This design was run with a modified .lib file in place of the original IHP SG13G2 PDK's. Gate delays, capacitances and power were changed (see the excerpt below), so these are not the results of the original IHP SG13G2. The PDK's .lef, .gds and wire RC files are unchanged.

<file path="config.mk">
export PLATFORM = ihp-sg13g2
export DESIGN_NAME = matrix_stream_loader_flat
export DESIGN_NICKNAME = d
export VERILOG_FILES = /design/src/rtl/matrix_pkg.sv /design/src/rtl/matrix_stream_loader_if.sv /design/src/rtl/matrix_index_counter.sv /design/src/rtl/matrix_stream_loader.sv /design/src/flat_wrapper.sv
export SDC_FILE = /design/constraint.sdc
export NUM_CORES = 1
export LEC_CHECK = 0
export BUFFER_PORTS_ARGS = -buffer_cell sg13g2_buf_2
export CORE_MARGIN = 18
export CORE_UTILIZATION = 56
export DETAILED_ROUTE_END_ITERATION = 8
export LIB_FILES = /design/modified/sg13g2_stdcell_typ_1p20V_25C.lib
export PLACE_DENSITY_LB_ADDON = 0.12
export REMOVE_ABC_BUFFERS = 1
export SLEW_MARGIN = 25
export SYNTH_ARGS = -nofsm -noshare
export SYNTH_HDL_FRONTEND = slang
export SYNTH_SLANG_ARGS = --single-unit
</file>
<file path="constraint.sdc">
create_clock -name clk -period 3 [get_ports clk]
set_clock_uncertainty 0.15 [all_clocks]
set_input_delay 0 -clock clk [delete_from_list [all_inputs] [get_ports clk]]
set_output_delay 0 -clock clk [all_outputs]
set_load 0.02 [all_outputs]
</file>
<file path="src/rtl/matrix_pkg.sv">
// matrix_pkg: shared constants, slot packing helpers and FSM states for the matrix units.
package matrix_pkg;
   localparam int MAX_DIM = 5;
   localparam int ELEM_W = 8;
   localparam int MAT_W = MAX_DIM * MAX_DIM * ELEM_W;
   typedef enum logic [1:0] {IDLE, LOAD, DONE, ERR} state_t;
   function automatic logic [7:0] slot_off(input logic [2:0] r, input logic [2:0] c);
      return 8'((32'(r) * MAX_DIM + 32'(c)) * ELEM_W);
   endfunction
   function automatic logic dims_ok(input logic [2:0] m, input logic [2:0] n);
      return m != 3'd0 && m <= 3'(MAX_DIM) && n != 3'd0 && n <= 3'(MAX_DIM);
   endfunction
endpackage

</file>
<file path="src/rtl/matrix_stream_loader_if.sv">
// matrix_stream_loader_if: shape request, element stream and packed matrix result.
interface matrix_stream_loader_if;
   import matrix_pkg::*;
   logic start;
   logic [2:0] dim_m;
   logic [2:0] dim_n;
   logic in_valid;
   logic [ELEM_W-1:0] in_data;
   logic in_ready;
   logic [MAT_W-1:0] matrix_out;
   logic [2:0] out_m;
   logic [2:0] out_n;
   logic busy;
   logic done;
   logic err;
   modport master (
      output start, dim_m, dim_n, in_valid, in_data,
      input in_ready, matrix_out, out_m, out_n, busy, done, err
   );
   modport slave (
      input start, dim_m, dim_n, in_valid, in_data,
      output in_ready, matrix_out, out_m, out_n, busy, done, err
   );
endinterface

</file>
<file path="src/rtl/matrix_index_counter.sv">
// matrix_index_counter: row-major row/col walker with a flag on the last element of the shape.
module matrix_index_counter (
   input logic clk,
   input logic reset,
   input logic clr,
   input logic en,
   input logic [2:0] dim_m,
   input logic [2:0] dim_n,
   output logic [2:0] row,
   output logic [2:0] col,
   output logic last
);
   logic wrap;
   assign wrap = col == dim_n - 3'd1;
   assign last = wrap && row == dim_m - 3'd1;
   always_ff @(posedge clk or negedge reset)
      if (!reset) begin
         row <= 3'd0;
         col <= 3'd0;
      end else if (clr) begin
         row <= 3'd0;
         col <= 3'd0;
      end else if (en) begin
         col <= wrap ? 3'd0 : col + 3'd1;
         row <= wrap ? row + 3'd1 : row;
      end
endmodule

</file>
<file path="src/rtl/matrix_stream_loader.sv">
// matrix_stream_loader: collects a serial element stream into the packed 5x5 matrix word.
module matrix_stream_loader
   import matrix_pkg::*;
(
   input logic clk,
   input logic reset,
   matrix_stream_loader_if.slave bus
);
   state_t state;
   logic [2:0] row, col;
   logic last, go, ok, beat;
   assign go = (state == IDLE || state == ERR) && bus.start;
   assign ok = dims_ok(bus.dim_m, bus.dim_n);
   assign beat = state == LOAD && bus.in_valid && bus.in_ready;
   matrix_index_counter u_idx (
      .clk(clk),
      .reset(reset),
      .clr(go && ok),
      .en(beat),
      .dim_m(bus.out_m),
      .dim_n(bus.out_n),
      .row(row),
      .col(col),
      .last(last)
   );
   always_ff @(posedge clk or negedge reset)
      if (!reset) begin
         state <= IDLE;
         bus.matrix_out <= '0;
         bus.out_m <= 3'd0;
         bus.out_n <= 3'd0;
         bus.in_ready <= 1'b0;
         bus.busy <= 1'b0;
         bus.done <= 1'b0;
         bus.err <= 1'b0;
      end else begin
         case (state)
            IDLE, ERR:
               if (go && ok) begin
                  state <= LOAD;
                  bus.matrix_out <= '0;
                  bus.out_m <= bus.dim_m;
                  bus.out_n <= bus.dim_n;
                  bus.err <= 1'b0;
                  bus.in_ready <= 1'b1;
                  bus.busy <= 1'b1;
               end else if (go) begin
                  state <= ERR;
                  bus.err <= 1'b1;
               end
            LOAD:
               if (beat) begin
                  bus.matrix_out[slot_off(row, col) +: ELEM_W] <= bus.in_data;
                  if (last) begin
                     state <= DONE;
                     bus.in_ready <= 1'b0;
                     bus.busy <= 1'b0;
                     bus.done <= 1'b1;
                  end
               end
            DONE: begin
               state <= IDLE;
               bus.done <= 1'b0;
            end
            default: state <= IDLE;
         endcase
      end
endmodule

</file>
<file path="src/flat_wrapper.sv">
// flat-port wrapper written by rule: the top's interface ports become plain ports
module matrix_stream_loader_flat import matrix_pkg::*;
  (clk, reset, bus_start, bus_dim_m, bus_dim_n, bus_in_valid, bus_in_data, bus_in_ready, bus_matrix_out, bus_out_m, bus_out_n, bus_busy, bus_done, bus_err);
  matrix_stream_loader_if bus_i ();
  input logic clk;
  input logic reset;
  input wire logic [$bits(bus_i.start)-1:0] bus_start;
  input wire logic [$bits(bus_i.dim_m)-1:0] bus_dim_m;
  input wire logic [$bits(bus_i.dim_n)-1:0] bus_dim_n;
  input wire logic [$bits(bus_i.in_valid)-1:0] bus_in_valid;
  input wire logic [$bits(bus_i.in_data)-1:0] bus_in_data;
  output wire logic [$bits(bus_i.in_ready)-1:0] bus_in_ready;
  output wire logic [$bits(bus_i.matrix_out)-1:0] bus_matrix_out;
  output wire logic [$bits(bus_i.out_m)-1:0] bus_out_m;
  output wire logic [$bits(bus_i.out_n)-1:0] bus_out_n;
  output wire logic [$bits(bus_i.busy)-1:0] bus_busy;
  output wire logic [$bits(bus_i.done)-1:0] bus_done;
  output wire logic [$bits(bus_i.err)-1:0] bus_err;
  assign bus_i.start = bus_start;
  assign bus_i.dim_m = bus_dim_m;
  assign bus_i.dim_n = bus_dim_n;
  assign bus_i.in_valid = bus_in_valid;
  assign bus_i.in_data = bus_in_data;
  assign bus_in_ready = bus_i.in_ready;
  assign bus_matrix_out = bus_i.matrix_out;
  assign bus_out_m = bus_i.out_m;
  assign bus_out_n = bus_i.out_n;
  assign bus_busy = bus_i.busy;
  assign bus_done = bus_i.done;
  assign bus_err = bus_i.err;
  matrix_stream_loader u_core (.clk(clk), .reset(reset), .bus(bus_i));
endmodule
</file>
<file path="ihp-sg13g2_excerpts/config.mk">
# Excerpt of ihp-sg13g2/config.mk
# A value set with ?= is a default, which the design's own settings replace.
export DONT_USE_CELLS += \
sg13g2_lgcp_1 \
sg13g2_sighold \
sg13g2_slgcp_1 \
sg13g2_dfrbp_2
export IO_PLACER_V ?= Metal2
export IO_PLACER_H ?= Metal3
export MIN_ROUTING_LAYER    ?= Metal2
export MAX_ROUTING_LAYER    ?= Metal5
</file>
<file path="ihp-sg13g2_excerpts/tech.lef">
# Excerpt of ihp-sg13g2/lef/sg13g2_tech.lef
LAYER Metal1
  TYPE ROUTING ;
  DIRECTION HORIZONTAL ;
  PITCH 0.42 ;
  WIDTH 0.16 ;
END Metal1
LAYER Metal2
  TYPE ROUTING ;
  DIRECTION VERTICAL ;
  PITCH 0.48 ;
  WIDTH 0.20 ;
END Metal2
LAYER Metal3
  TYPE ROUTING ;
  DIRECTION HORIZONTAL ;
  PITCH 0.42 ;
  WIDTH 0.20 ;
END Metal3
LAYER Metal4
  TYPE ROUTING ;
  DIRECTION VERTICAL ;
  PITCH 0.48 ;
  WIDTH 0.20 ;
END Metal4
LAYER Metal5
  TYPE ROUTING ;
  DIRECTION HORIZONTAL ;
  PITCH 0.42 ;
  WIDTH 0.20 ;
END Metal5
# Excerpt of ihp-sg13g2/lef/sg13g2_stdcell.lef
SITE CoreSite
  CLASS CORE ;
  SIZE 0.48 BY 3.78 ;
END CoreSite
</file>
<file path="ihp-sg13g2_excerpts/setRC.tcl">
# Excerpt of ihp-sg13g2/setRC.tcl
# Resistance in kohm and capacitance in pF, per um of wire. Final timing uses extracted values instead.
set_layer_rc -layer Metal2 -resistance 2.53519E-03 -capacitance 1.69121E-04
set_layer_rc -layer Metal3 -resistance 1.54329E-03 -capacitance 1.82832E-04
set_layer_rc -layer Metal4 -resistance 6.31424E-04 -capacitance 1.66454E-04
set_layer_rc -layer Metal5 -resistance 6.84051E-04 -capacitance 8.57431E-05
set_wire_rc -signal -resistance 2.07259E-03 -capacitance 1.73072E-04
set_wire_rc -clock -resistance 2.48603E-03 -capacitance 1.44812E-04
</file>
<file path="ihp-sg13g2_excerpts/modified/cells.lib">
/* Modified .lib (not the original IHP SG13G2 values) */
/* Excerpt of the modified library that the flow read. Cells: for some kinds of gate, the type with
   the most total area after synthesis of the first run. It also covers part of the worst setup path
   after synthesis of the first run. Delay tables are given for some arcs of that path, cut to the
   rows and columns near its slews and loads. Where several tables fit an arc's edges, the slowest
   sets its delay; tables that set no delay on this path are left out. The other tables are samples,
   cut to their first index points. Other cells, attributes and tables are omitted. */
/* /design/modified/sg13g2_stdcell_typ_1p20V_25C.lib (modified) */
library (sg13g2_stdcell_typ_1p20V_25C) {
  delay_model : table_lookup;
  capacitive_load_unit (1,pf);
  leakage_power_unit : "1pW";
  time_unit : "1ns";
  voltage_unit : "1V";
  nom_voltage : 1.2;
  power_lut_template (POWER_7x7ds1) {
    variable_1 : input_transition_time;
    variable_2 : total_output_net_capacitance;
  }
  lu_table_template (TIMING_DELAY_7x7ds1) {
    variable_1 : input_net_transition;
    variable_2 : total_output_net_capacitance;
  }
  power_lut_template (passive_POWER_7x1ds1) {
    variable_1 : input_transition_time;
  }
  cell (sg13g2_a21o_1) {
    area : 12.7008;
    cell_leakage_power : 258.022;
    pin (X) {
      direction : "output";
      function : "((A1*A2)+B1)";
      timing () {
        related_pin : "B1";
        timing_sense : positive_unate;
        timing_type : combinational;
        when : "(A1 * !A2)";
        cell_rise (TIMING_DELAY_7x7ds1) {
          index_1 ("0.0186, 0.0966");
          index_2 ("0.001, 0.0234, 0.039");
          values ( \
            "0.0735225, 0.165663, 0.225811", \
            "0.120859, 0.215168, 0.275504" \
          );
        }
      }
      internal_power () {
        related_pin : "B1";
        rise_power (POWER_7x7ds1) {
          index_1 ("0.0186, 0.0966, 0.174");
          index_2 ("0.001, 0.0234");
          values ( \
            "0.00423743, 0.00451957", \
            "0.00399604, 0.00423549", \
            "0.00400084, 0.00416031" \
          );
        }
      }
    }
    pin (A1) {
      direction : "input";
      capacitance : 0.00252735;
    }
    pin (A2) {
      direction : "input";
      capacitance : 0.00261083;
    }
    pin (B1) {
      direction : "input";
      capacitance : 0.00244742;
    }
  }
  cell (sg13g2_and2_1) {
    area : 9.072;
    cell_leakage_power : 372.923;
    pin (X) {
      direction : "output";
      function : "(A*B)";
      timing () {
        related_pin : "B";
        timing_sense : positive_unate;
        timing_type : combinational;
        cell_rise (TIMING_DELAY_7x7ds1) {
          index_1 ("0.0186, 0.0966");
          index_2 ("0.001, 0.0234, 0.039");
          values ( \
            "0.119052, 0.234708, 0.307939", \
            "0.170994, 0.287976, 0.361301" \
          );
        }
      }
    }
    pin (A) {
      direction : "input";
      capacitance : 0.00300022;
    }
    pin (B) {
      direction : "input";
      capacitance : 0.00299262;
    }
  }
  cell (sg13g2_buf_8) {
    area : 23.5872;
    cell_leakage_power : 1364.6;
    pin (X) {
      direction : "output";
      function : "A";
      timing () {
        related_pin : "A";
        timing_sense : positive_unate;
        timing_type : combinational;
        cell_rise (TIMING_DELAY_7x7ds1) {
          index_1 ("0.0966, 0.174, 0.3294, 0.6408");
          index_2 ("0.001, 0.1872");
          values ( \
            "0.161127, 0.288435", \
            "0.203435, 0.33412", \
            "0.264612, 0.402974", \
            "0.34896, 0.503759" \
          );
        }
      }
    }
    pin (A) {
      direction : "input";
      capacitance : 0.00805183;
    }
  }
  cell (sg13g2_dfrbpq_1) {
    area : 48.9888;
    cell_leakage_power : 1240.55;
    pin (Q) {
      direction : "output";
      function : "IQ";
      timing () {
        related_pin : "CLK";
        timing_sense : non_unate;
        timing_type : rising_edge;
        cell_fall (TIMING_DELAY_7x7ds1) {
          index_1 ("0.0186, 0.0966");
          index_2 ("0.001, 0.0234, 0.039");
          values ( \
            "0.189771, 0.257215, 0.299789", \
            "0.23603, 0.303629, 0.346372" \
          );
        }
      }
    }
    pin (CLK) {
      direction : "input";
      capacitance : 0.00299125;
      internal_power () {
        rise_power (passive_POWER_7x1ds1) {
          index_1 ("0.0186, 0.0966");
          values ( \
            "0.00662808, 0.0063963" \
          );
        }
      }
    }
    pin (D) {
      direction : "input";
      capacitance : 0.00153319;
    }
    pin (RESET_B) {
      direction : "input";
      capacitance : 0.00549359;
    }
    ff (IQ,IQN) {
      clear : "RESET_B'";
      clocked_on : "CLK";
      next_state : "D";
    }
  }
  cell (sg13g2_inv_1) {
    area : 5.4432;
    cell_leakage_power : 163.808;
    pin (Y) {
      direction : "output";
      function : "!(A)";
      timing () {
        related_pin : "A";
        timing_sense : negative_unate;
        timing_type : combinational;
        cell_rise (TIMING_DELAY_7x7ds1) {
          index_1 ("0.0186, 0.0966, 0.174");
          index_2 ("0.001, 0.0234, 0.039");
          values ( \
            "0.0308471, 0.127345, 0.192206", \
            "0.0597501, 0.191068, 0.258513", \
            "0.074189, 0.241545, 0.316856" \
          );
        }
      }
    }
    pin (A) {
      direction : "input";
      capacitance : 0.00266673;
    }
  }
  cell (sg13g2_mux2_1) {
    area : 18.144;
    cell_leakage_power : 357.192;
    pin (X) {
      direction : "output";
      function : "(!S*A0)+(S*A1)";
      timing () {
        related_pin : "A0";
        timing_sense : positive_unate;
        timing_type : combinational;
        cell_rise (TIMING_DELAY_7x7ds1) {
          index_1 ("0.0186, 0.0966");
          index_2 ("0.001, 0.0234, 0.039");
          values ( \
            "0.103424, 0.195873, 0.253983", \
            "0.149915, 0.242799, 0.301036" \
          );
        }
      }
    }
    pin (A0) {
      direction : "input";
      capacitance : 0.0030308;
    }
    pin (A1) {
      direction : "input";
      capacitance : 0.00314422;
    }
    pin (S) {
      direction : "input";
      capacitance : 0.00550484;
    }
  }
  cell (sg13g2_nand2_1) {
    area : 7.2576;
    cell_leakage_power : 119.431;
    pin (Y) {
      direction : "output";
      function : "!(A*B)";
    }
    pin (A) {
      direction : "input";
      capacitance : 0.00236646;
    }
    pin (B) {
      direction : "input";
      capacitance : 0.00244206;
    }
  }
  cell (sg13g2_nand3b_1) {
    area : 12.7008;
    pin (Y) {
      direction : "output";
      function : "!(!A_N*B*C)";
      timing () {
        related_pin : "A_N";
        timing_sense : positive_unate;
        timing_type : combinational;
        cell_fall (TIMING_DELAY_7x7ds1) {
          index_1 ("0.0186, 0.0966, 0.174");
          index_2 ("0.001, 0.0234");
          values ( \
            "0.0814785, 0.229041", \
            "0.115249, 0.262832", \
            "0.136031, 0.283693" \
          );
        }
      }
    }
    pin (A_N) {
      direction : "input";
      capacitance : 0.0018225;
    }
    pin (B) {
      direction : "input";
      capacitance : 0.00243793;
    }
    pin (C) {
      direction : "input";
      capacitance : 0.00245167;
    }
  }
  cell (sg13g2_nor2_1) {
    area : 7.2576;
    cell_leakage_power : 119.41;
    pin (Y) {
      direction : "output";
      function : "!(A+B)";
    }
    pin (A) {
      direction : "input";
      capacitance : 0.00361841;
    }
    pin (B) {
      direction : "input";
      capacitance : 0.00347368;
    }
  }
  cell (sg13g2_nor2_2) {
    area : 10.8864;
    pin (Y) {
      direction : "output";
      function : "!(A+B)";
      timing () {
        related_pin : "B";
        timing_sense : negative_unate;
        timing_type : combinational;
        cell_rise (TIMING_DELAY_7x7ds1) {
          index_1 ("0.0186, 0.0966");
          index_2 ("0.0234, 0.039");
          values ( \
            "0.117194, 0.17107", \
            "0.157226, 0.212311" \
          );
        }
      }
    }
    pin (A) {
      direction : "input";
      capacitance : 0.00690595;
    }
    pin (B) {
      direction : "input";
      capacitance : 0.00666914;
    }
  }
  cell (sg13g2_o21ai_1) {
    area : 9.072;
    cell_leakage_power : 174.763;
    pin (Y) {
      direction : "output";
      function : "!((A1+A2)*B1)";
      timing () {
        related_pin : "A1";
        timing_sense : negative_unate;
        timing_type : combinational;
        cell_rise (TIMING_DELAY_7x7ds1) {
          index_1 ("0.0186, 0.0966, 0.174");
          index_2 ("0.001, 0.0234, 0.039");
          values ( \
            "0.0741941, 0.248226, 0.367392", \
            "0.105837, 0.284196, 0.403676", \
            "0.126411, 0.314979, 0.434897" \
          );
        }
      }
      internal_power () {
        related_pin : "B1";
        rise_power (POWER_7x7ds1) {
          index_1 ("0.0186, 0.0966, 0.174");
          index_2 ("0.001, 0.0234");
          values ( \
            "0.00110473, 0.00143974", \
            "0.00100468, 0.00128577", \
            "0.00110141, 0.00119141" \
          );
        }
      }
    }
    pin (A1) {
      direction : "input";
      capacitance : 0.00310183;
    }
    pin (A2) {
      direction : "input";
      capacitance : 0.00307335;
    }
    pin (B1) {
      direction : "input";
      capacitance : 0.00295286;
    }
  }
  cell (sg13g2_or2_1) {
    area : 9.072;
    cell_leakage_power : 187.279;
    pin (X) {
      direction : "output";
      function : "(A+B)";
      timing () {
        related_pin : "A";
        timing_sense : positive_unate;
        timing_type : combinational;
        cell_rise (TIMING_DELAY_7x7ds1) {
          index_1 ("0.0186, 0.0966, 0.174");
          index_2 ("0.001, 0.0234");
          values ( \
            "0.0862411, 0.187182", \
            "0.143102, 0.244843", \
            "0.17977, 0.282842" \
          );
        }
      }
    }
    pin (A) {
      direction : "input";
      capacitance : 0.00207375;
    }
    pin (B) {
      direction : "input";
      capacitance : 0.00192958;
    }
  }
  cell (sg13g2_xnor2_1) {
    area : 14.5152;
    cell_leakage_power : 338.895;
    pin (Y) {
      direction : "output";
      function : "!(A^B)";
      timing () {
        related_pin : "A";
        timing_sense : non_unate;
        timing_type : combinational;
        cell_rise (TIMING_DELAY_7x7ds1) {
          index_1 ("0.0186, 0.0966, 0.174");
          index_2 ("0.001, 0.0234, 0.039");
          values ( \
            "0.0930173, 0.31877, 0.472553", \
            "0.140114, 0.373777, 0.528183", \
            "0.169371, 0.421288, 0.577028" \
          );
        }
      }
    }
    pin (A) {
      direction : "input";
      capacitance : 0.00668993;
    }
    pin (B) {
      direction : "input";
      capacitance : 0.00605509;
    }
  }
}
</file>
# results with the modified .lib
# The excerpt's cells in the synthesized netlist of the first run
synth_cells_by_type:
  columns: ["cell_type", "count", "total_area_um2"]
  rows:
  - ["dfrbpq_1", 217, 10630.6]
  - ["o21ai_1", 135, 1224.7]
  - ["a21o_1", 86, 1092.3]
  - ["nand2_1", 118, 856.4]
  - ["mux2_1", 39, 707.6]
  - ["nor2_1", 83, 602.4]
  - ["buf_8", 20, 471.7]
  - ["inv_1", 43, 234.1]
  - ["and2_1", 25, 226.8]
  - ["or2_1", 17, 154.2]
  - ["nand3b_1", 9, 114.3]
  - ["xnor2_1", 3, 43.5]
  - ["nor2_2", 3, 32.7]
  - ["other types (23)", 306, 3071.2]
  - ["total", 1104, 19462.5]

# Slew, load and delay along the worst setup path after synthesis of the first run
# Ideal clock, no wire load.
synth_path_start:
  path_type: "register to register"
  launch_clk_at_ns: 0.0000
synth_arcs:
  columns: ["cell_type", "pins", "edges", "input_transition_ns", "output_load_pF", "cell_delay_ns", "out_arrival_ns"]
  rows:
  - ["dfrbpq_1", "CLK->Q", "rise->fall", 0.0000, 0.0079, 0.1996, 0.1996]
  - ["buf_8", "A->X", "fall->fall", 0.0422, 0.0251, 0.1425, 0.3420]
  - ["nand3b_1", "A_N->Y", "fall->fall", 0.0443, 0.0033, 0.1080, 0.4500]
  - ["buf_4", "A->X", "fall->fall", 0.0688, 0.0215, 0.1734, 0.6234]
  - ["nor2_2", "B->Y", "fall->rise", 0.0564, 0.0252, 0.1428, 0.7662]
  - ["a22oi_1", "B2->Y", "rise->fall", 0.1455, 0.0107, 0.1704, 0.9365]
  - ["buf_8", "A->X", "fall->fall", 0.1481, 0.0269, 0.2170, 1.1535]
  - ["a221oi_1", "A2->Y", "fall->rise", 0.0526, 0.0082, 0.2725, 1.4260]
  - ["buf_8", "A->X", "rise->rise", 0.2445, 0.0241, 0.2478, 1.6739]
  - ["and2_1", "B->X", "rise->rise", 0.0619, 0.0025, 0.1557, 1.8296]
  - ["a21o_1", "B1->X", "rise->rise", 0.0512, 0.0015, 0.0955, 1.9251]
synth_path_end:
  t_arrival_ns: 1.9251
  required_ns: 2.7017
  path_slack_ns: 0.7766

# results with the modified .lib
==> results_dict.tcl, run 1 <==
set metrics [dict create \
    numClockSinks 217 \
    antenna_left 0 \
    grt_pass1_vias 9189 \
    syn_area_per_cell_um2 17.6 \
    areaGrowthSynthToFinish_pct 17.4 \
    place_congestion 0.549 \
    syn_area_mm2 0.0195 \
    fp.coreArea_mm2 0.0344 \
    worst_setup_path_end_kind "flip-flop" \
    max_slew.worst_pin.slew_ns 0.738 \
    holdPathStages 2 \
    final_area_mm2 0.0229 \
    first_iter_violations 549 \
    tapCellCount 0 \
    placed_cell_area_mm2 0.0211 \
    setup_slack_ns 0.152 \
    arrival_ns 3.10 \
    grt_pass1_wl_um 67100 \
    clk-insertion-delay-late_ns 0.57 \
    grt_overflow 0 \
    p_total_mw 9.42 \
    start_util 0.566 \
    cts-buffers-inserted 33 \
    instances_no_fill 1392 \
    rows 49 \
    cts_max_level 2 \
    yosys-top-cells-area "dfrbpq_1 55%, o21ai_1 6.3%, a21o_1 5.6%" \
    yosysWarnings 1 \
    min_period_over_period 0.949 \
    ys_seq_area_frac 0.546 \
    synth_ff_type "dfrbpq_1" \
    finalSetupTns_ns 0 \
    maxSlewHeadroom 0.706 \
    grt_usage 0.117 \
    synth_cell_type_count 36 \
    drive_gt1_frac 0.212 \
    vias 8969 \
    utilization 0.664 \
    worst_hold_path_type "reg -> reg" \
    ff_latch_area_mm2 0.0106 \
    pre_cts_slack_ns 0.188 \
    cts_tree "built" \
    yosys.area.top_type "dfrbpq_1" \
    drv_cap 0 \
    die_h_um 222 \
    fmax_mhz 351 \
    grt_max_degree 9 \
    cp_max_fo 8 \
    dp.final_hpwl_um 34900 \
    root_buffer "buf_8" \
    start_kind "input port" \
    ys_ff_latch 217 \
    yosysMostFrequentCell "dfrbpq_1" \
    finalSetupViolCount 0 \
    wl_um 44800 \
    die_w_um 222 \
    io_pins 228 \
    holdWs_ns 0.201 \
    fin_crit_ns 2.85 \
    fin_nets 1410 \
    required_ns 3.26 \
    n_fill_cell 1653 \
    multi_input_area_mm2 0.00727 \
    portBuffers 227 \
    r2r.worst_path.cells 8 \
    status "finished, final reports clean" \
    synth_cells 1104 \
    critical_path_class "in -> reg" \
    hold_violations 0 \
    detail_route.wl_per_cell_um 32.2 \
    viasPerCell 6.44 \
    netlist_top_cells_count "217 x dfrbpq_1, 135 x o21ai_1, 118 x nand2_1" \
    synth_top_area_frac 0.546 \
    dieArea_mm2 0.0495 \
    drv_slew 0 \
    dr.pass1.iters 4 \
    ctsLongestPathBuffers 3 \
    vdd_drop_max_v 0.00548 \
    power_density_mw_per_mm2 412 \
    dp_cells 1336 \
    drv_fanout 0 \
    drc 0 \
    path_clk_slew_ns 0.05 \
    diodes 0 \
    power_leakage_nw 1620 \
    antenna_found_initial 0 \
]
-- power breakdown --
part           switching [mW]  internal (mW)
Combinational            2.58           1.17
Clock                   0.833           1.18
Sequential              0.433           3.23
Total                    3.84           5.58
-- worst max-delay path, stage by stage --
cell           delay (ns)
dlygate4sd3_1        0.64
buf_2                0.18
a22oi_1              0.22
and4_2               0.47
a22oi_1              0.34
a221oi_1             0.58
buf_1                0.42
nand3_1              0.18
o21ai_1              0.07
-- cell type report --
class                   count  area share
flip-flops and latches    217       0.465
multi-input cells         733       0.318
repair buffers            361       0.143
clock buffers              34      0.0614
inverters                  46      0.0112
clock inverters             1    0.000794
-- sequential cells by signal, indices dropped and copies added, names as in the netlist --
| register | flops |
|---|---|
| u_core.u_idx.col | 3 |
| u_core.u_idx.row | 3 |
| u_core.bus.in_ready | 1 |
| u_core.bus.done | 1 |
| u_core.bus.out_m | 3 |
| u_core.state | 2 |
| u_core.bus.out_n | 3 |
| u_core.bus.err | 1 |
| u_core.bus.matrix_out | 200 |
-- path summary, 6_finish.rpt --
| kind | slack [ns] | to | from |
|---|---|---|---|
| worst max-delay path | 0.15 | u_core.bus.matrix_out[72]$_DFFE_PN0P_ | bus_dim_m[2] |
| worst min-delay path | 0.20 | u_core.bus.matrix_out[60]$_DFFE_PN0P_ | u_core.bus.matrix_out[60]$_DFFE_PN0P_ |
| worst max register to register | 0.18 | u_core.bus.matrix_out[5]$_DFFE_PN0P_ | u_core.u_idx.row[2]$_DFFE_PN0P_ |
| worst min register to register | 0.20 | u_core.bus.matrix_out[60]$_DFFE_PN0P_ | u_core.bus.matrix_out[60]$_DFFE_PN0P_ |
| max in group asynchronous | 1.23 | u_core.bus.matrix_out[88]$_DFFE_PN0P_ | reset |
| min in group asynchronous | 0.36 | u_core.bus.matrix_out[126]$_DFFE_PN0P_ | reset |
-- kinds of logic (layout without fill, tap and decap cells) --
family / Yosys count / after routing / share of synthesized area
buffers and inverters: 154 / 442 / 0.0808
xor gates and xnor gates: 6 / 6 / 0.00447
and+or+nand+nor: 417 / 417 / 0.185
AOI/OAI and AO/OA: 270 / 270 / 0.146
muxes: 40 / 40 / 0.0374
DFF: 217 / 217 / 0.546
-- placed cells by master (no fill, tap or decap), types with 31 or more instances in the layout --
cell	Yosys	routed
nor2_1	83	83
nand2b_1	36	36
buf_2	42	241
nand3_1	44	44
o21ai_1	135	135
nand2_1	118	118
a21o_1	86	86
nor4_1	31	31
mux2_1	39	39
dfrbpq_1	217	217
buf_1	28	99
inv_1	43	43
-- what timing repair did --
item / in CTS / in global routing
setup endpoints to repair: 0 / 42
setup buffers: 0 / 3
hold buffers: 18 / 0
hold endpoints to repair: 137 / 0
resized for setup: 0 / 3
-- per-layer routing --
metal | routed length, um | vias up | track usage
Metal5 | 38 | - | 0
Metal4 | 1450 | 7 | 0.00223
Metal3 | 20600 | 242 | 0.192
Metal2 | 22800 | 4215 | 0.285
Metal1 | - | 4505 | -
No activity file was read; power rests on OpenSTA's default activity.
==> run 2: changes to the inputs <==
CAP_MARGIN = 20   (was unset)
CELL_PAD_IN_SITES_DETAIL_PLACEMENT = 0   (was unset)
CELL_PAD_IN_SITES_GLOBAL_PLACEMENT = 1   (was unset)
CORE_UTILIZATION = 45   (was 56)
# results with the modified .lib
==> results_dict.tcl, run 2 (synthesis results as in run 1) <==
set metrics [dict create \
    status "finished, final reports clean" \
    hold_end "u_core.bus.matrix_out[63]$_DFFE_PN0P_" \
    dr.pass1.iters 4 \
    fin_nets 1419 \
    rrSetupSlack_ns 0.23 \
    final_cell_mix "235 x buf_2, 217 x dfrbpq_1, 135 x o21ai_1" \
    cts_tree "built" \
    rsz0062_at_grt "false" \
    grt_max_degree 9 \
    r2r.worst_path.cells 8 \
    critPathSlowestCell "dlygate4sd3_1" \
    fp.coreArea_mm2 0.0423 \
    largest_reg_flops 200 \
    areaGrowthSynthToFinish_pct 17.9 \
    p_int_mw 5.60 \
    numClockSinks 217 \
    rows 54 \
    grt_usage 0.104 \
    tapCellCount 0 \
    timing.rr.end "u_core.bus.matrix_out[106]$_DFFE_PN0P_" \
    cts-buffers-inserted 33 \
    portBuffers 227 \
    fmax_mhz 361 \
    drv_slew 0 \
    vdd_drop_max_v 0.0162 \
    drc 0 \
    hp-start "u_core.bus.matrix_out[63]$_DFFE_PN0P_" \
    utilization 0.542 \
    ctsLongestPathBuffers 3 \
    p_total_mw 9.49 \
    min_period_over_period 0.922 \
    start_util 0.460 \
    dieArea_mm2 0.0595 \
    path_cells "dlygate4sd3_1 -> buf_2 -> a22oi_1 -> and4_2 -> a22oi_1 -> a221oi_1 -> buf_1 -> nand3_1 -> o21ai_1" \
    dp.final_hpwl_um 37200 \
    r2r_start "u_core.u_idx.row[0]$_DFFE_PN0P_" \
    final_common_cell "buf_2" \
    required_ns 3.26 \
    arrival_ns 3.02 \
    power_frac_comb 0.401 \
    power_leakage_nw 2450 \
    n_fill_cell 2365 \
    power_density_mw_per_mm2 414 \
    antenna_left 0 \
    switching_share 0.410 \
    worst_setup_path_end_kind "flip-flop" \
    path_clk_slew_ns 0.05 \
    crit_top_cell "a22oi_1" \
    critPathMaxStageDelay_ns 0.63 \
    worst_hold_path_type "reg -> reg" \
    max_slew.worst_pin.slew_ns 0.795 \
    grt_pass1_vias 9432 \
    final_area_mm2 0.0229 \
    finalSetupViolCount 0 \
    detail_route.wl_per_cell_um 33.9 \
    power_frac_clock 0.213 \
    clk-insertion-delay-late_ns 0.58 \
    drv_fanout 0 \
    place_congestion 0.541 \
    largest-register "u_core.bus.matrix_out" \
    drive_gt1_frac 0.207 \
    vias 8886 \
    placed_cell_area_mm2 0.0212 \
    drv_cap 0 \
    root_buffer "buf_8" \
    die_w_um 244 \
    die_h_um 244 \
    grt_overflow 0 \
    wl_um 47500 \
    grt_pass1_wl_um 71100 \
    critical_path_class "in -> reg" \
    maxSlewHeadroom 0.683 \
    seq_power_share 0.385 \
    start_kind "input port" \
    critical-path-top-delay-family "buffers and inverters" \
    holdPathStages 2 \
    antenna_found_initial 0 \
    cts_max_level 2 \
    first_iter_violations 530 \
    fin_crit_ns 2.77 \
    hold_violations 0 \
    io_pins 228 \
    path_buf_inv 3 \
    diodes 0 \
    p_sw_mw 3.89 \
    cp_max_fo 8 \
    viasPerCell 6.34 \
]
==> run 2: changes by cell type in the layout (fill, tap and decap cells not counted) <==
| cell | change |
|---|---|
| or2_2 | -1 |
| nor3_2 | -1 |
| nor3_1 | +1 |
| buf_2 | -6 |
| buf_8 | +4 |
| dlygate4sd3_1 | -1 |
| a21oi_2 | -1 |
| a21oi_1 | +1 |
| buf_1 | +12 |
| or2_1 | +1 |
==> run 2: how the worst max path moves through the flow <==
stage                                               start                                      to  slack (ns)  cells after the start
after floorplan           u_core.u_idx.row[0]$_DFFE_PN0P_  u_core.bus.matrix_out[152]$_DFFE_PN0P_       -0.23                      6
after global placement    u_core.u_idx.col[0]$_DFFE_PN0P_   u_core.bus.matrix_out[87]$_DFFE_PN0P_        0.17                      8
after detailed placement  u_core.u_idx.col[0]$_DFFE_PN0P_   u_core.bus.matrix_out[84]$_DFFE_PN0P_        0.18                      8
after CTS                 u_core.u_idx.col[0]$_DFFE_PN0P_   u_core.bus.matrix_out[84]$_DFFE_PN0P_        0.12                      8
after global routing      u_core.u_idx.row[0]$_DFFE_PN0P_  u_core.bus.matrix_out[105]$_DFFE_PN0P_        0.02                      8
final                                        bus_dim_n[1]   u_core.bus.matrix_out[76]$_DFFE_PN0P_        0.23                      9
==> run 2: through the flow <==
| stage | hold WS, ns | instances | worst slack (ns) | TNS [ns] |
|---|---|---|---|---|
| 4_1_cts | 0.185 | 1400 | 0.124 | 0 |
| 6_report | 0.195 | 1401 | 0.233 | 0 |
| 5_1_grt | 0.206 | 1401 | 0.0170 | 0 |
| 3_5_place_dp | 0.159 | 1348 | 0.179 | 0 |
| 3_3_place_gp | 0.157 | 1348 | 0.171 | 0 |
| 2_1_floorplan | -0.0391 | 996 | -0.228 | -5.37 |
==> run 2: what timing repair did <==
action | 4_1_cts | 5_1_grt
hold buffers | 17 | 0
setup buffers | 0 | 1
endpoints found under the setup margin | 0 | 8
resized for setup | 0 | 1
endpoints found under the hold margin | 115 | 0
==> run 2: layout make-up <==
type / instances / area (um2) / share of cell area
multi-input combinational: 733 / 7260 / 0.316
sequential: 217 / 10600 / 0.463
inverter: 46 / 256 / 0.0111
clock buffer: 34 / 1400 / 0.0611
timing repair buffer: 370 / 3380 / 0.147
clock inverter: 1 / 18.1 / 0.000791
==> run 2: worst register-to-register path: stages (launching register included) <==
cell and delay (ns):
dfrbpq_1 0.33, buf_1 0.36, buf_1 0.24, nor2b_1 0.24, mux2_1 0.24, a221oi_1 0.18, a221oi_1 0.60, nand2b_1 0.22
o21ai_1 0.07
==> run 2: per-layer routing <==
metal / share of wire / wire [um] / vias to the layer above / global-route usage
Metal3: 0.49 / 23200 / 152 / 0.180
Metal1: - / - / 4519 / -
Metal4: 0.021 / 997 / 2 / 0.00169
Metal5: 0.00027 / 13 / - / 0
Metal2: 0.49 / 23300 / 4213 / 0.240
==> run 2: power by group through the flow <==
stage / combinational, mW / clock, mW / sequential [mW]
final: 3.81 / 2.03 / 3.66
after global placement: 3.77 / 0 / 3.71
after floorplan: 1.48 / 0 / 4.22
after detailed placement: 3.81 / 0 / 3.70
after CTS: 3.83 / 2.04 / 3.67
after global routing: 4.21 / 2.14 / 3.76
==> run 3: changes to the inputs <==
==> constraint.sdc (replaced) <==
create_clock -name clk -period 3 [get_ports clk]
set_clock_uncertainty 0.15 [all_clocks]
set_input_delay 0.3 -clock clk [delete_from_list [all_inputs] [get_ports clk]]
set_output_delay 0.3 -clock clk [all_outputs]
set_load 0.02 [all_outputs]
# results with the modified .lib
==> results_dict.tcl, run 3 (synthesis results as in run 1) <==
set metrics [dict create \
    endpoint "u_core.bus.matrix_out[109]$_DFFE_PN0P_" \
    tapCellCount 0 \
    cp_max_fo 8 \
    detail_route.wl_per_cell_um 33.5 \
    dr.pass1.iters 4 \
    min_period_over_period 0.985 \
    top_layer "Metal5" \
    dp.final_hpwl_um 37200 \
    drv_slew 0 \
    largest_reg_flops 200 \
    drc 0 \
    start_kind "input port" \
    clk-insertion-delay-late_ns 0.58 \
    pre_cts_slack_ns 0.0559 \
    timing.rr.end "u_core.bus.matrix_out[148]$_DFFE_PN0P_" \
    routed-wl-metal4_um 1320 \
    viasPerCell 6.27 \
    antenna_left 0 \
    path_clk_slew_ns 0.05 \
    critPathLaunch "bus_dim_m[1]" \
    die_w_um 244 \
    vdd_drop_max_v 0.00996 \
    root_buffer "buf_8" \
    wirelength_metal2_um 23000 \
    areaGrowthSynthToFinish_pct 18.6 \
    status "finished, final reports clean" \
    largest-register "u_core.bus.matrix_out" \
    instances_no_fill 1416 \
    r2r_start "u_core.u_idx.col[2]$_DFFE_PN0P_" \
    maxSlewHeadroom 0.760 \
    setup_slack_ns 0.0442 \
    critical_path_class "in -> reg" \
    fin_crit_ns 2.96 \
    diodes 0 \
    max_slew.worst_pin.slew_ns 0.601 \
    drv_cap 0 \
    grt_max_degree 9 \
    power_density_mw_per_mm2 412 \
    p_total_mw 9.50 \
    grt_pass1_wl_um 71100 \
    drv_fanout 0 \
    finalSetupTns_ns 0 \
    wl_um 47400 \
    io_pins 228 \
    drive_gt1_frac 0.216 \
    worst_hold_path_type "in -> reg" \
    cts-buffers-inserted 33 \
    place_congestion 0.545 \
    start_util 0.460 \
    grt_pass1_vias 9554 \
    first_iter_violations 429 \
    fmax_mhz 338 \
    antenna_found_initial 0 \
    finalSetupViolCount 0 \
    ctsLongestPathBuffers 3 \
    rsz0062_at_grt "true" \
    dr_wl_metal3_um 23000 \
    hold_violations 0 \
    arrival_ns 3.24 \
    portBuffers 227 \
    required_ns 3.28 \
    worst_setup_path_end_kind "flip-flop" \
    holdPathStages 5 \
    die_h_um 244 \
    cts_tree "built" \
    numClockSinks 217 \
    dieArea_mm2 0.0595 \
    r2r.worst_path.cells 8 \
    utilization 0.545 \
    power_leakage_nw 2420 \
    grt_overflow 0 \
    dp_cells 1359 \
    fp.coreArea_mm2 0.0423 \
    fin_nets 1434 \
    vias 8880 \
    cts_max_level 2 \
    rows 54 \
    rrSetupSlack_ns 0.13 \
    final_cell_mix "247 x buf_2, 217 x dfrbpq_1, 135 x o21ai_1" \
    final_common_cell "buf_2" \
    grt_usage 0.104 \
]
[run 3: cell count changes in the layout (fill, tap and decap cells not counted)]
cell / previous run / this run
nor2b_1: 16 / 14
buf_4: 1 / 2
or2_1: 17 / 16
nor2b_2: 0 / 2
dlygate4sd3_1: 17 / 15
buf_2: 235 / 247
buf_1: 111 / 115
or2_2: 0 / 1
[run 3: how the worst min path moves through the flow]
stage                                                 startpoint                                     end  slack (ns)
after floorplan           u_core.bus.matrix_out[100]$_DFFE_PN0P_  u_core.bus.matrix_out[100]$_DFFE_PN0P_        0.24
after detailed placement  u_core.bus.matrix_out[196]$_DFFE_PN0P_  u_core.bus.matrix_out[196]$_DFFE_PN0P_        0.18
final                                               bus_in_valid         u_core.u_idx.row[0]$_DFFE_PN0P_        0.15
after global routing                                bus_in_valid         u_core.u_idx.row[0]$_DFFE_PN0P_        0.14
after global placement     u_core.bus.matrix_out[15]$_DFFE_PN0P_   u_core.bus.matrix_out[15]$_DFFE_PN0P_        0.18
after CTS                                           bus_in_valid         u_core.u_idx.row[0]$_DFFE_PN0P_        0.11
[run 3: timing repair]
| item | 4_1_cts | 5_1_grt |
|---|---|---|
| setup endpoints to repair | 0 | 80 |
| hold buffers | 15 | 0 |
| endpoints found under the hold margin | 31 | 0 |
| resized for setup | 0 | 9 |
| setup buffers | 0 | 7 |
[run 3: per-layer routing]
metal	global-route usage	vias to the layer above
Metal1	-	4552
Metal2	0.238	4152
Metal3	0.180	173
Metal4	0.00316	3
Metal5	0	-
[run 3: layout make-up]
cell class | count | area (um2)
clock buffer | 34 | 1400
clock inverter | 1 | 18.1
fill | 2409 | 19300
inverter | 46 | 256
multi-input combinational | 733 | 7270
sequential | 217 | 10600
timing repair buffer | 385 | 3500
[run 3: per-stage QoR]
stage               cell area, um2  hold WS, ns
global route                 23100        0.138
floorplan                    18100        0.241
CTS                          23000        0.106
global placement             21300        0.176
finish                       23100        0.145
detailed placement           21300        0.182
[run 3: critical path, cell delays in order]
cell	delay, ns
dlygate4sd3_1	0.62
buf_2	0.17
a22oi_1	0.25
and4_2	0.45
a22oi_1	0.34
buf_8	0.30
a221oi_1	0.30
buf_2	0.33
nand2b_1	0.12
o21ai_1	0.05
[run 3: report_power, final]
group          total (mW)  switching (mW)  internal [mW]
clock network        2.02           0.836           1.18
registers            3.67           0.445           3.23
logic                3.81            2.60           1.21
total                9.50            3.88           5.61
